==> config.mk <==
export PLATFORM = ihp-sg13g2
export DESIGN_NAME = stripe_lane_sched
export DESIGN_NICKNAME = d
export VERILOG_FILES = /design/src/rtl/stripe_lane_sched_pkg.sv /design/src/rtl/stripe_lane_sched_next.sv /design/src/rtl/stripe_lane_sched.sv
export SDC_FILE = /design/constraint.sdc
export NUM_CORES = 1
export LEC_CHECK = 0
export ABC_AREA = 1
export ABC_CLOCK_PERIOD_IN_PS = 1350
export BUFFER_PORTS_ARGS = -buffer_cell sg13g2_buf_2
export CAP_MARGIN = 20
export CORE_ASPECT_RATIO = 0.8
export CORE_UTILIZATION = 48
export DETAILED_ROUTE_END_ITERATION = 6
export PLACE_DENSITY = 0.82
export SLEW_MARGIN = 20
export SYNTH_ARGS = -nofsm -noshare
export SYNTH_HDL_FRONTEND = slang
export SYNTH_SLANG_ARGS = --single-unit
==> constraint.sdc <==
create_clock -name clk -period 1.35 [get_ports clk]
set_input_delay 0.27 -clock clk [delete_from_list [all_inputs] [get_ports clk]]
set_output_delay 0.27 -clock clk [all_outputs]
set_load 0.03 [all_outputs]
==> src/rtl/stripe_lane_sched_pkg.sv <==
// Shared definitions for the transmit byte-striping lane scheduler.
// Holds the scheduler state encoding and the default geometry used by
// stripe_lane_sched and its lane finder.
package stripe_lane_sched_pkg;

    typedef enum logic {
        ST_IDLE = 1'b0,
        ST_RUN  = 1'b1
    } state_t;

    localparam int LANES_DEF    = 4;
    localparam int DW_DEF       = 8;
    localparam int IDLE_GAP_DEF = 4;
    localparam int CNT_W        = 16;

endpackage

==> src/rtl/stripe_lane_sched_next.sv <==
// stripe_next_lane: combinational rotate-priority lane finder.
// Ports:
//   mask      in   LANES  set of usable lanes
//   lane_ptr  in   PTR_W  lane that is currently being served
//   next_lane out  PTR_W  next set bit of mask above lane_ptr, wrapping;
//                         lane_ptr itself when no other lane is set
//   low_lane  out  PTR_W  lowest set bit of mask (0 when mask is empty)
module stripe_next_lane
    import stripe_lane_sched_pkg::*;
#(
    parameter int LANES = LANES_DEF,
    parameter int PTR_W = 2
) (
    input  logic [LANES-1:0] mask,
    input  logic [PTR_W-1:0] lane_ptr,
    output logic [PTR_W-1:0] next_lane,
    output logic [PTR_W-1:0] low_lane
);

    int         idx;
    logic       found_next;
    logic       found_low;

    // Scan upward from the lane after lane_ptr, wrapping once around; the
    // first enabled lane wins. Starting at offset 1 means a single-lane mask
    // finds nothing and the pointer simply stays put.
    always_comb begin
        next_lane  = lane_ptr;
        low_lane   = '0;
        found_next = 1'b0;
        found_low  = 1'b0;
        idx        = 0;
        for (int i = 0; i < LANES; i++) begin
            if (!found_low && mask[i]) begin
                low_lane  = PTR_W'(i);
                found_low = 1'b1;
            end
        end
        for (int i = 1; i < LANES; i++) begin
            idx = int'(lane_ptr) + i;
            if (idx >= LANES) begin
                idx = idx - LANES;
            end
            if (!found_next && mask[PTR_W'(idx)]) begin
                next_lane  = PTR_W'(idx);
                found_next = 1'b1;
            end
        end
    end

endmodule

==> src/rtl/stripe_lane_sched.sv <==
// stripe_lane_sched: round-robin lane scheduler for the transmit striping
// path. Bytes from one valid/ready stream are written to the enabled lanes in
// ascending circular order; the enable mask is captured when a stream starts.
// Ports:
//   clk, reset          clock (rising edge), asynchronous active-low reset
//   valid_in, data_in   upstream byte stream
//   ready_out           byte accepted when valid_in & ready_out
//   lane_en             lane enable mask, sampled only while idle
//   lane_ready          per-lane sink ready
//   valid_out           one-hot write strobe per accepted byte
//   data_out            lane i data at [i*DW +: DW], held between strobes
//   lane_ptr            lane that receives the next accepted byte
//   byte_cnt            bytes accepted since reset (wrapping)
//   err_no_lane         sticky: stream offered with an empty lane mask
module stripe_lane_sched
    import stripe_lane_sched_pkg::*;
#(
    parameter int LANES    = LANES_DEF,
    parameter int DW       = DW_DEF,
    parameter int IDLE_GAP = IDLE_GAP_DEF,
    localparam int PTR_W   = $clog2(LANES)
) (
    input  logic                clk,
    input  logic                reset,
    input  logic                valid_in,
    input  logic [DW-1:0]       data_in,
    output logic                ready_out,
    input  logic [LANES-1:0]    lane_en,
    input  logic [LANES-1:0]    lane_ready,
    output logic [LANES-1:0]    valid_out,
    output logic [LANES*DW-1:0] data_out,
    output logic [PTR_W-1:0]    lane_ptr,
    output logic [CNT_W-1:0]    byte_cnt,
    output logic                err_no_lane
);

    localparam int GAP_W = $clog2(IDLE_GAP + 1);

    state_t             state;
    state_t             state_nxt;
    logic [LANES-1:0]   mask;
    logic [LANES-1:0]   finder_mask;
    logic [GAP_W-1:0]   gap_cnt;
    logic [PTR_W-1:0]   next_lane;
    logic [PTR_W-1:0]   low_lane;
    logic               start;
    logic               accept;
    logic               gap_done;

    // While idle the finder looks at the live enable mask so the first lane
    // can be chosen on the start edge; once running it uses the captured mask.
    assign finder_mask = (state == ST_IDLE) ? lane_en : mask;

    stripe_next_lane #(
        .LANES (LANES),
        .PTR_W (PTR_W)
    ) u_next_lane (
        .mask      (finder_mask),
        .lane_ptr  (lane_ptr),
        .next_lane (next_lane),
        .low_lane  (low_lane)
    );

    // Ready depends only on state and the target lane, never on valid_in.
    assign ready_out = (state == ST_RUN) && lane_ready[lane_ptr];
    assign accept    = ready_out && valid_in;
    assign start     = (state == ST_IDLE) && valid_in && (lane_en != '0);
    assign gap_done  = (state == ST_RUN) && !valid_in &&
                       (gap_cnt == GAP_W'(IDLE_GAP - 1));

    always_ff @(posedge clk or negedge reset) begin
        if (!reset) begin
            state <= ST_IDLE;
        end else begin
            state <= state_nxt;
        end
    end

    always_comb begin
        state_nxt = state;
        case (state)
            ST_IDLE: if (start)    state_nxt = ST_RUN;
            ST_RUN:  if (gap_done) state_nxt = ST_IDLE;
            default: state_nxt = ST_IDLE;
        endcase
    end

    // Datapath and bookkeeping. The strobe is rebuilt every cycle so it is
    // high only for the cycle after an accept; lane data is held otherwise.
    // Any cycle with valid_in high, stalled or not, restarts the idle gap.
    always_ff @(posedge clk or negedge reset) begin
        if (!reset) begin
            valid_out   <= '0;
            data_out    <= '0;
            lane_ptr    <= '0;
            byte_cnt    <= '0;
            err_no_lane <= 1'b0;
            gap_cnt     <= '0;
            mask        <= '0;
        end else begin
            valid_out <= '0;
            if (state == ST_IDLE) begin
                gap_cnt <= '0;
                if (valid_in) begin
                    if (lane_en != '0) begin
                        mask     <= lane_en;
                        lane_ptr <= low_lane;
                    end else begin
                        err_no_lane <= 1'b1;
                    end
                end
            end else begin
                if (accept) begin
                    valid_out[lane_ptr]            <= 1'b1;
                    data_out[lane_ptr*DW +: DW]    <= data_in;
                    lane_ptr                       <= next_lane;
                    byte_cnt                       <= byte_cnt + CNT_W'(1);
                end
                if (valid_in) begin
                    gap_cnt <= '0;
                end else if (gap_done) begin
                    gap_cnt  <= '0;
                    lane_ptr <= '0;
                end else begin
                    gap_cnt <= gap_cnt + GAP_W'(1);
                end
            end
        end
    end

endmodule
-- Word-level counts from Yosys, hierarchy flattened
Cells that the tools add are included.
Widths: inputs -> output; s select.
- bitwise logic cells: 2
- reduce and logical (&&, ||, !) cells: 25
- shift operators: 2
- muxes and demuxes: 43
- equality and inequality tests: 1
- order comparisons: 8
- add/subtract/negate cells: 9
- operators with widths (cell ; count):
    $neg 5->34 ; 1
    $shift 8x34->32 const A ; 1
    $shiftx 8x34->32 ; 1
    $bwmux 32 ; 1
    $mux 2 ; 14
    $add 16x1->16 const B ; 1
    $mux 1 ; 16
    $logic_and 1x1->1 ; 12
    $lt 2x4->1 const B ; 3
    $mux 4 ; 3
    $ge 3x3->1 const B ; 3
    $mux 3 ; 3
    $bmux 1 s2 ; 4
    $add 2x2->3 const B ; 2
    $logic_not 1->1 ; 6
    $reduce_and 3->1 ; 2
    $sub 2x1->2 const B ; 3
    $reduce_and 2->1 ; 2
    $reduce_bool 2->1 ; 2
    $reduce_bool 4->1 ; 1
    $add 2x1->3 const B ; 1
    $add 3x1->3 const B ; 1
    $eq 3x2->1 const B ; 1
    $lt 2x3->1 const B ; 1
    4 further kinds ; 5
- output and inout port bits: 56
- bits in registers: 63
- input port bits: 19
- word-level logic and storage cells: 98

-- Longest topological paths before layout
Gate-level depths: netlist of run 1.
- depth after elaboration: 17
- gate-level depth with buffers: 13
- depth with buffers taken out: 12

-- Hierarchy
From an unflattened synthesis of run 1, not the netlist that was laid out.
- cells, all modules: 310
- area total of the unflattened synthesis: 5301.6 µm²
- modules (own cells, without submodules) (module ; cells each ; area each (µm²) ; seq. area each (µm²) ; times used):
    stripe_lane_sched ; 263 ; 4860.7 ; 3086.3 ; 1
    stripe_next_lane ; 47 ; 440.9 ; 0.0 ; 1

-- Worst setup path before layout of run 1
OpenSTA, ideal clock, no wires.
- path type: flip-flop to flip-flop
- start: register lane_ptr[0]
- end: register byte_cnt[15]
- data required time: 1224 ps
- setup time: 126 ps
- cell stages (with the launch flop): 11
- slack: -206 ps
- path buffers: 1
- clock period less this slack: 1556 ps
- arrival: 1430 ps
- cells stage by stage: dfrbpq_1 > buf_8 > nor2_2 > nand2_1 > nand2_1 > nor2_1 > nor3_2 > nand4_1 > nor3_2 > nand4_1 > xnor2_1
- cells in the longest elaborated chain, start to end: 5
- ends and longest elaborated chain (what ; line ; source):
    start: declaration ; stripe_lane_sched.sv:32 ; output logic [PTR_W-1:0] lane_ptr,
    start signal: assignment ; stripe_lane_sched.sv:107 ; lane_ptr <= low_lane;
    start signal: assignment ; stripe_lane_sched.sv:116 ; lane_ptr <= next_lane;
    $bmux 1 s2 ; stripe_lane_sched.sv:65 ; assign ready_out = (state == ST_RUN) && lane_ready[lane_ptr];
    $mux 1 (implied by the code) ; stripe_lane_sched.sv:65 ;
    $logic_and 1x1->1 ; stripe_lane_sched.sv:65 ;
    $logic_and 1x1->1 ; stripe_lane_sched.sv:66 ; assign accept = ready_out && valid_in;
    $reduce_and 2->1 (no source line) ; -- ;
    end signal: assignment ; stripe_lane_sched.sv:117 ; byte_cnt <= byte_cnt + CNT_W'(1);
    end: declaration ; stripe_lane_sched.sv:33 ; output logic [CNT_W-1:0] byte_cnt,
No other way between the ends. The select of a mux whose other input is x is not followed.
A chain may end at the register's enable or synchronous reset.

-- Worst setup path in the final report of run 1
- start: register lane_ptr[0]
- end: register byte_cnt[4]
The elaborated chain is that of the path after synthesis.

==> flow_summary_export.csv, run 1 <==
group,metric,value,unit
worst_setup_path,startpoint,"lane_ptr[0]$_DFFE_PN0P_",
run_status,violations,"max-fanout violations",
run_status,status,"complete, but fails checks",
power,switching_share,0.308,
synth,syn_area_per_cell,17.2,um2
placement,gp_congestion,0.517,
timing,fin_crit_sh,0.990,
cells_and_area,areaGrowthSynthToFinish,34.4,%
die,ios,75,
synth,syn_inst,293,
worst_setup_path,r2r-start,"lane_ptr[0]$_DFFE_PN0P_",
worst_hold_path,min_path_type,"primary input to flop",
timing,setup_viol_count_final,0,
route,wirelength,10700,um
power,p_int,5.48,mW
cells_and_area,num-fill-cells,488,
power,p_sw,2.44,mW
cells_and_area,antenna-diode-count,0,
grt,overflow,0,
route,drt_iter0_markers,148,
cells_and_area,final_common_cell,"buf_2",
synth,ys_types,24,
clock_tree,clkLatencyLatePin,0.33,ns
die,dieArea,18900,um2
grt,grt_usage,0.0778,
clock_tree,cts.path.max_buffers,2,
timing,drv_fanout,1,
die,dieHeight,127,um
run,drv_cap,0,
synth,synth-seq-area-share,0.613,
worst_setup_path,critPathLaunchType,"flop",
synth,synth_warnings,1,
placement,placed_cell_area,6020,um2
die,nWellTaps,0,
cells_and_area,fin_area,6770,um2
cells_and_area,drive_gt1_frac,0.318,
timing,hold_slack,0.117,ns
cells_and_area,regArea,3100,um2
timing,slew_viol_final,0,
power,power_density,1170,nW/um2
die,std_cell_rows,23,
synth,synth_area,5040,um2
power,p_seq_frac,0.474,
cells_and_area,multi_input_area,1770,um2
worst_hold_path,hold_start,"valid_in",
clock_tree,cts_tree,"done",
clock_tree,clock-sinks,63,
worst_setup_path,critPathMaxFanout,8,
timing,fin_setup_tns,0,ns
worst_setup_path,cp.arrival,1.54,ns
cells_and_area,nNetsFinal,456,
power,total_power,7.92,mW
route,wire_per_inst,23.8,um
timing,worstMarginPinSlew,0.239,ns
worst_setup_path,end_kind,"flop",
grt,grt_pass1_wl,16500,um
clock_tree,root_buffer,"buf_4",
timing,finClkSkew,0.00252,ns
power,leakage,245,nW
die,start_util,0.507,
timing,rsz0062_at_grt,"yes",
power,clock_power_share,0.197,
route,drc,0,
route,avgViaCountPerCell,5.50,
cells_and_area,final_cell_mix,"buf_2 (82), dfrbpq_1 (57), buf_1 (55)",
clock_tree,clkTransAtPathRegs,0.03,ns
die,coreArea,9930,um2
route,vias,2475,
synth,synth_nets,312,
clock_tree,cts_buffers,17,
power,ir_worst_vdd,13.7,mV
die,die_x,150,um
route,antenna_left,0,
power,power_frac_comb,0.329,
grt,grt_pass1_vias,2479,
synth,synth-seq-cells,63,
timing,min_period,1.34,ns
timing,finalHoldViolCount,0,
clock_tree,ctsHoldBuffers,0,
route,drtPass1Iterations,5,
worst_setup_path,worst_ep_required_time,1.55,ns
timing,max_freq,0.748,GHz
grt,antenna_found_initial,0,
grt,grt_max_degree,17,
worst_setup_path,crit_type,"flop to flop",
placement,io_buffer_count,74,
timing,relSlewSlack,0.905,
cells_and_area,final_util,0.682,
clock_tree,htree_levels,4,
placement,dp_hpwl,8290,um
per-stage QoR:
step	instances	setup slack [ns]
finish	450	0.0136
global placement	399	0.0226
detailed placement	399	-0.0691
floorplan	293	-0.193
CTS	431	0.00455
global route	450	-0.0624
state kept, by name, indices dropped and copies added, names as in the netlist:
name         flops
lane_ptr         2
gap_cnt          3
byte_cnt        16
mask             4
data_out        32
valid_out        4
err_no_lane      1
state            1
cell families (layout without fill, tap and decap cells):
group                  Yosys count  after routing  synth area share
AO/OA/AOI/OAI                   54             54            0.0973
XOR/XNOR                        13             13            0.0375
AND/OR/NAND/NOR                124            124             0.203
flip-flops                      63             63             0.613
buffers and inverters           39            196            0.0497
area by class of cell:
type,count,area share
Clock buffer,31,0.0729
Timing Repair Buffer,132,0.180
Sequential cell,63,0.458
Inverter,32,0.0281
Clock inverter,1,0.000804
Multi-Input combinational cell,191,0.261
metal layers:
| layer | up-vias | routed length (um) | track usage |
|---|---|---|---|
| Metal5 | - | 0 | 0 |
| Metal4 | 0 | 279 | 0 |
| Metal3 | 58 | 4470 | 0.119 |
| Metal2 | 1116 | 5950 | 0.201 |
| Metal1 | 1301 | - | - |
power by group through the flow:
stage          clock (mW)  combinational, mW  sequential (mW)
6_report             1.56               2.61             3.75
5_1_grt              1.67               2.85             3.81
4_1_cts              1.58               2.39             3.75
3_5_place_dp            0               2.36             3.77
3_3_place_gp            0               2.29             3.75
2_1_floorplan           0              0.974             4.24
synth_stat cells (all sizes together):
cell type	number	area [um2]
nor2b	10	98.0
nor2	48	356
inv	32	181
xor2	3	43.5
a21oi	35	318
nor4	2	32.7
nand3	15	136
nor3	4	50.8
dfrbpq	63	3090
o21ai	19	172
nand4	5	54.4
buf	7	68.9
nand2b	1	9.07
nand2	38	276
or2	1	9.07
xnor2	10	145
path summary, 6_finish.rpt:
check	endpoint	slack, ns	cells past startpoint
worst max-delay path	byte_cnt[4]$_DFFE_PN0P_	0.01	12
worst min-delay path	gap_cnt[0]$_DFF_PN0_	0.12	2
worst max register to register	byte_cnt[4]$_DFFE_PN0P_	0.01	12
worst min register to register	byte_cnt[15]$_DFFE_PN0P_	0.28	1
max in group asynchronous	mask[1]$_DFFE_PN0P_	0.81	3
min in group asynchronous	data_out[1]$_DFFE_PN0P_	0.20	1
repair_timing:
item,4_1_cts,5_1_grt
setup buffers,0,19
resized for setup,1,28
cloned,0,0
pin swaps,1,16
endpoints found under the setup margin,16,35
endpoints found under the hold margin,0,0
worst max-delay path: stages (launching register included):
cell	delay (ns)
dfrbpq_2	0.22
inv_4	0.04
nand3_1	0.12
nand2_2	0.05
nor2_2	0.04
nor3_2	0.10
buf_2	0.11
buf_8	0.08
inv_4	0.05
nor2b_2	0.08
nand3_1	0.10
nor2b_1	0.09
xor2_1	0.12
Power figures use the tool's default switching activity.
==> run 2, diff against run 1 <==
- CAP_MARGIN: 20 -> 0
- SETUP_SLACK_MARGIN: not set -> 0.2
==> run 2 against run 1 <==
The flow still finishes with violations (max-fanout violations). Largest power group unchanged. Clock power hardly changed. Core utilization up 6.4 points. First-iteration DRC count decreased by 8.8%. Flip-flop and latch count unchanged. Critical path type unchanged.
==> flow_summary_export.csv, run 2 (same netlist as run 1, synthesis figures left out) <==
group,metric,value,unit
run_status,status,"complete, but fails checks",
run_status,violations,"max-fanout violations",
timing,min_period,1.30,ns
timing,rsz0062_at_grt,"yes",
route,antenna_left,0,
die,std_cell_rows,23,
clock_tree,ctsHoldBuffers,0,
route,drtPass1Iterations,4,
route,wire_per_inst,23.9,um
timing,setup_viol_count_final,0,
worst_hold_path,min_path_type,"primary input to flop",
route,avgViaCountPerCell,5.52,
worst_setup_path,crit_type,"flop to flop",
timing,hold_slack,0.146,ns
grt,grt_usage,0.0809,
die,nWellTaps,0,
placement,dp_cells,396,
timing,fin_ws,0.0486,ns
clock_tree,cts.path.max_buffers,2,
clock_tree,clkLatencyLatePin,0.33,ns
cells_and_area,final_util,0.745,
route,drt_iter0_markers,135,
die,dieHeight,127,um
route,wl_metal3,4890,um
placement,dp_hpwl,8170,um
grt,grt_pass1_vias,2610,
cells_and_area,drive_gt1_frac,0.447,
placement,gp_congestion,0.530,
grt,overflow,0,
clock_tree,cts_buffers,17,
cells_and_area,reg.largest.list,"data_out x32, byte_cnt x16",
timing,drv_fanout,1,
timing,finalHoldViolCount,0,
run,drv_cap,0,
clock_tree,cts_tree,"done",
worst_setup_path,worst_ep_required_time,1.55,ns
die,dieArea,18900,um2
cells_and_area,num-fill-cells,411,
timing,fin_setup_tns,0,ns
cells_and_area,largest_reg_flops,32,
route,vias,2653,
timing,worstMarginPinSlew,0.237,ns
cells_and_area,regArea,3100,um2
grt,grt_pass1_wl,16900,um
timing,fin_crit_sh,0.964,
clock_tree,clkTransAtPathRegs,0.03,ns
worst_setup_path,end_kind,"flop",
cells_and_area,fin_area,7400,um2
cells_and_area,antenna-diode-count,0,
die,die_x,150,um
placement,post-place-ws,-0.0966,ns
route,wirelength,11500,um
timing,max_freq,0.768,GHz
power,power_density,1150,nW/um2
route,drc,0,
grt,antenna_found_initial,0,
clock_tree,clock-sinks,63,
power,ir_worst_vdd,17.1,mV
cells_and_area,final_common_cell,"buf_2",
cells_and_area,multi_input_area,2010,um2
placement,placed_cell_area,6110,um2
timing,slew_viol_final,0,
cells_and_area,areaGrowthSynthToFinish,47.0,%
cells_and_area,nNetsFinal,488,
timing,relSlewSlack,0.906,
die,coreArea,9930,um2
worst_setup_path,critPathMaxFanout,6,
die,start_util,0.507,
route,metal2Wirelength,6200,um
clock_tree,htree_levels,4,
power,leakage,226,nW
cells_and_area,final_cell_mix,"buf_2 (89), buf_1 (73), dfrbpq_1 (55)",
clock_tree,root_buffer,"buf_4",
die,ios,75,
worst_setup_path,critPathLaunchType,"flop",
timing,finClkSkew,0.00430,ns
cells_and_area,largest-register,"data_out",
cells_and_area,stdcell_count,481,
route,wl_metal4,424,um
grt,grt_max_degree,17,
placement,io_buffer_count,74,
power,total_power,8.54,mW
worst_setup_path,cp.arrival,1.51,ns
## run 2: changes by cell type in the layout (fill, tap and decap cells not counted), sizes merged
cell	previous run	this run
buf	163	194
## run 2: critical path, stage by stage, from the launching register on
cell	delay, ns
dfrbpq_2	0.22
inv_4	0.03
nand3_1	0.11
nand2_2	0.06
nor2_2	0.04
nor3_2	0.11
buf_2	0.12
inv_4	0.05
buf_2	0.08
buf_8	0.07
buf_8	0.07
nor2b_2	0.07
a21oi_2	0.07
nor2b_1	0.07
## run 2: path summary, 6_finish.rpt
kind                                         start                  endpoint  slack (ns)  cells past startpoint
setup reg to reg           lane_ptr[0]$_DFFE_PN0P_   byte_cnt[8]$_DFFE_PN0P_        0.05                     13
max in group asynchronous                    reset   byte_cnt[3]$_DFFE_PN0P_        0.78                      3
setup / recovery           lane_ptr[0]$_DFFE_PN0P_   byte_cnt[8]$_DFFE_PN0P_        0.05                     13
min in group asynchronous                    reset  data_out[31]$_DFFE_PN0P_        0.18                      1
hold reg to reg               gap_cnt[0]$_DFF_PN0_      gap_cnt[0]$_DFF_PN0_        0.28                      1
hold / removal                          lane_en[0]       mask[0]$_DFFE_PN0P_        0.15                      3
## run 2: power breakdown
part / internal (mW) / switching, mW
Sequential: 3.48 / 0.324
Clock: 1.00 / 0.552
Combinational: 1.35 / 1.84
Total: 5.83 / 2.71
## run 2: layer usage
| layer | vias to the layer above | GRT usage | share of wire |
|---|---|---|---|
| Metal1 | 1368 | - | - |
| Metal2 | 1199 | 0.208 | 0.54 |
| Metal3 | 86 | 0.123 | 0.42 |
| Metal4 | 0 | 0.00170 | 0.037 |
| Metal5 | - | 0 | 0 |
## run 2: timing repair
item | CTS | global route
setup buffers | 34 | 20
gates resized for setup | 60 | 30
setup endpoints to repair | 51 | 53
pin swaps | 16 | 11
## run 2: final cells by class
class                           count  share of cell area
Clock buffer                       30              0.0657
Clock inverter                      1            0.000735
Multi-Input combinational cell    191               0.272
Timing Repair Buffer              164               0.216
Sequential cell                    63               0.419
Inverter                           32              0.0270
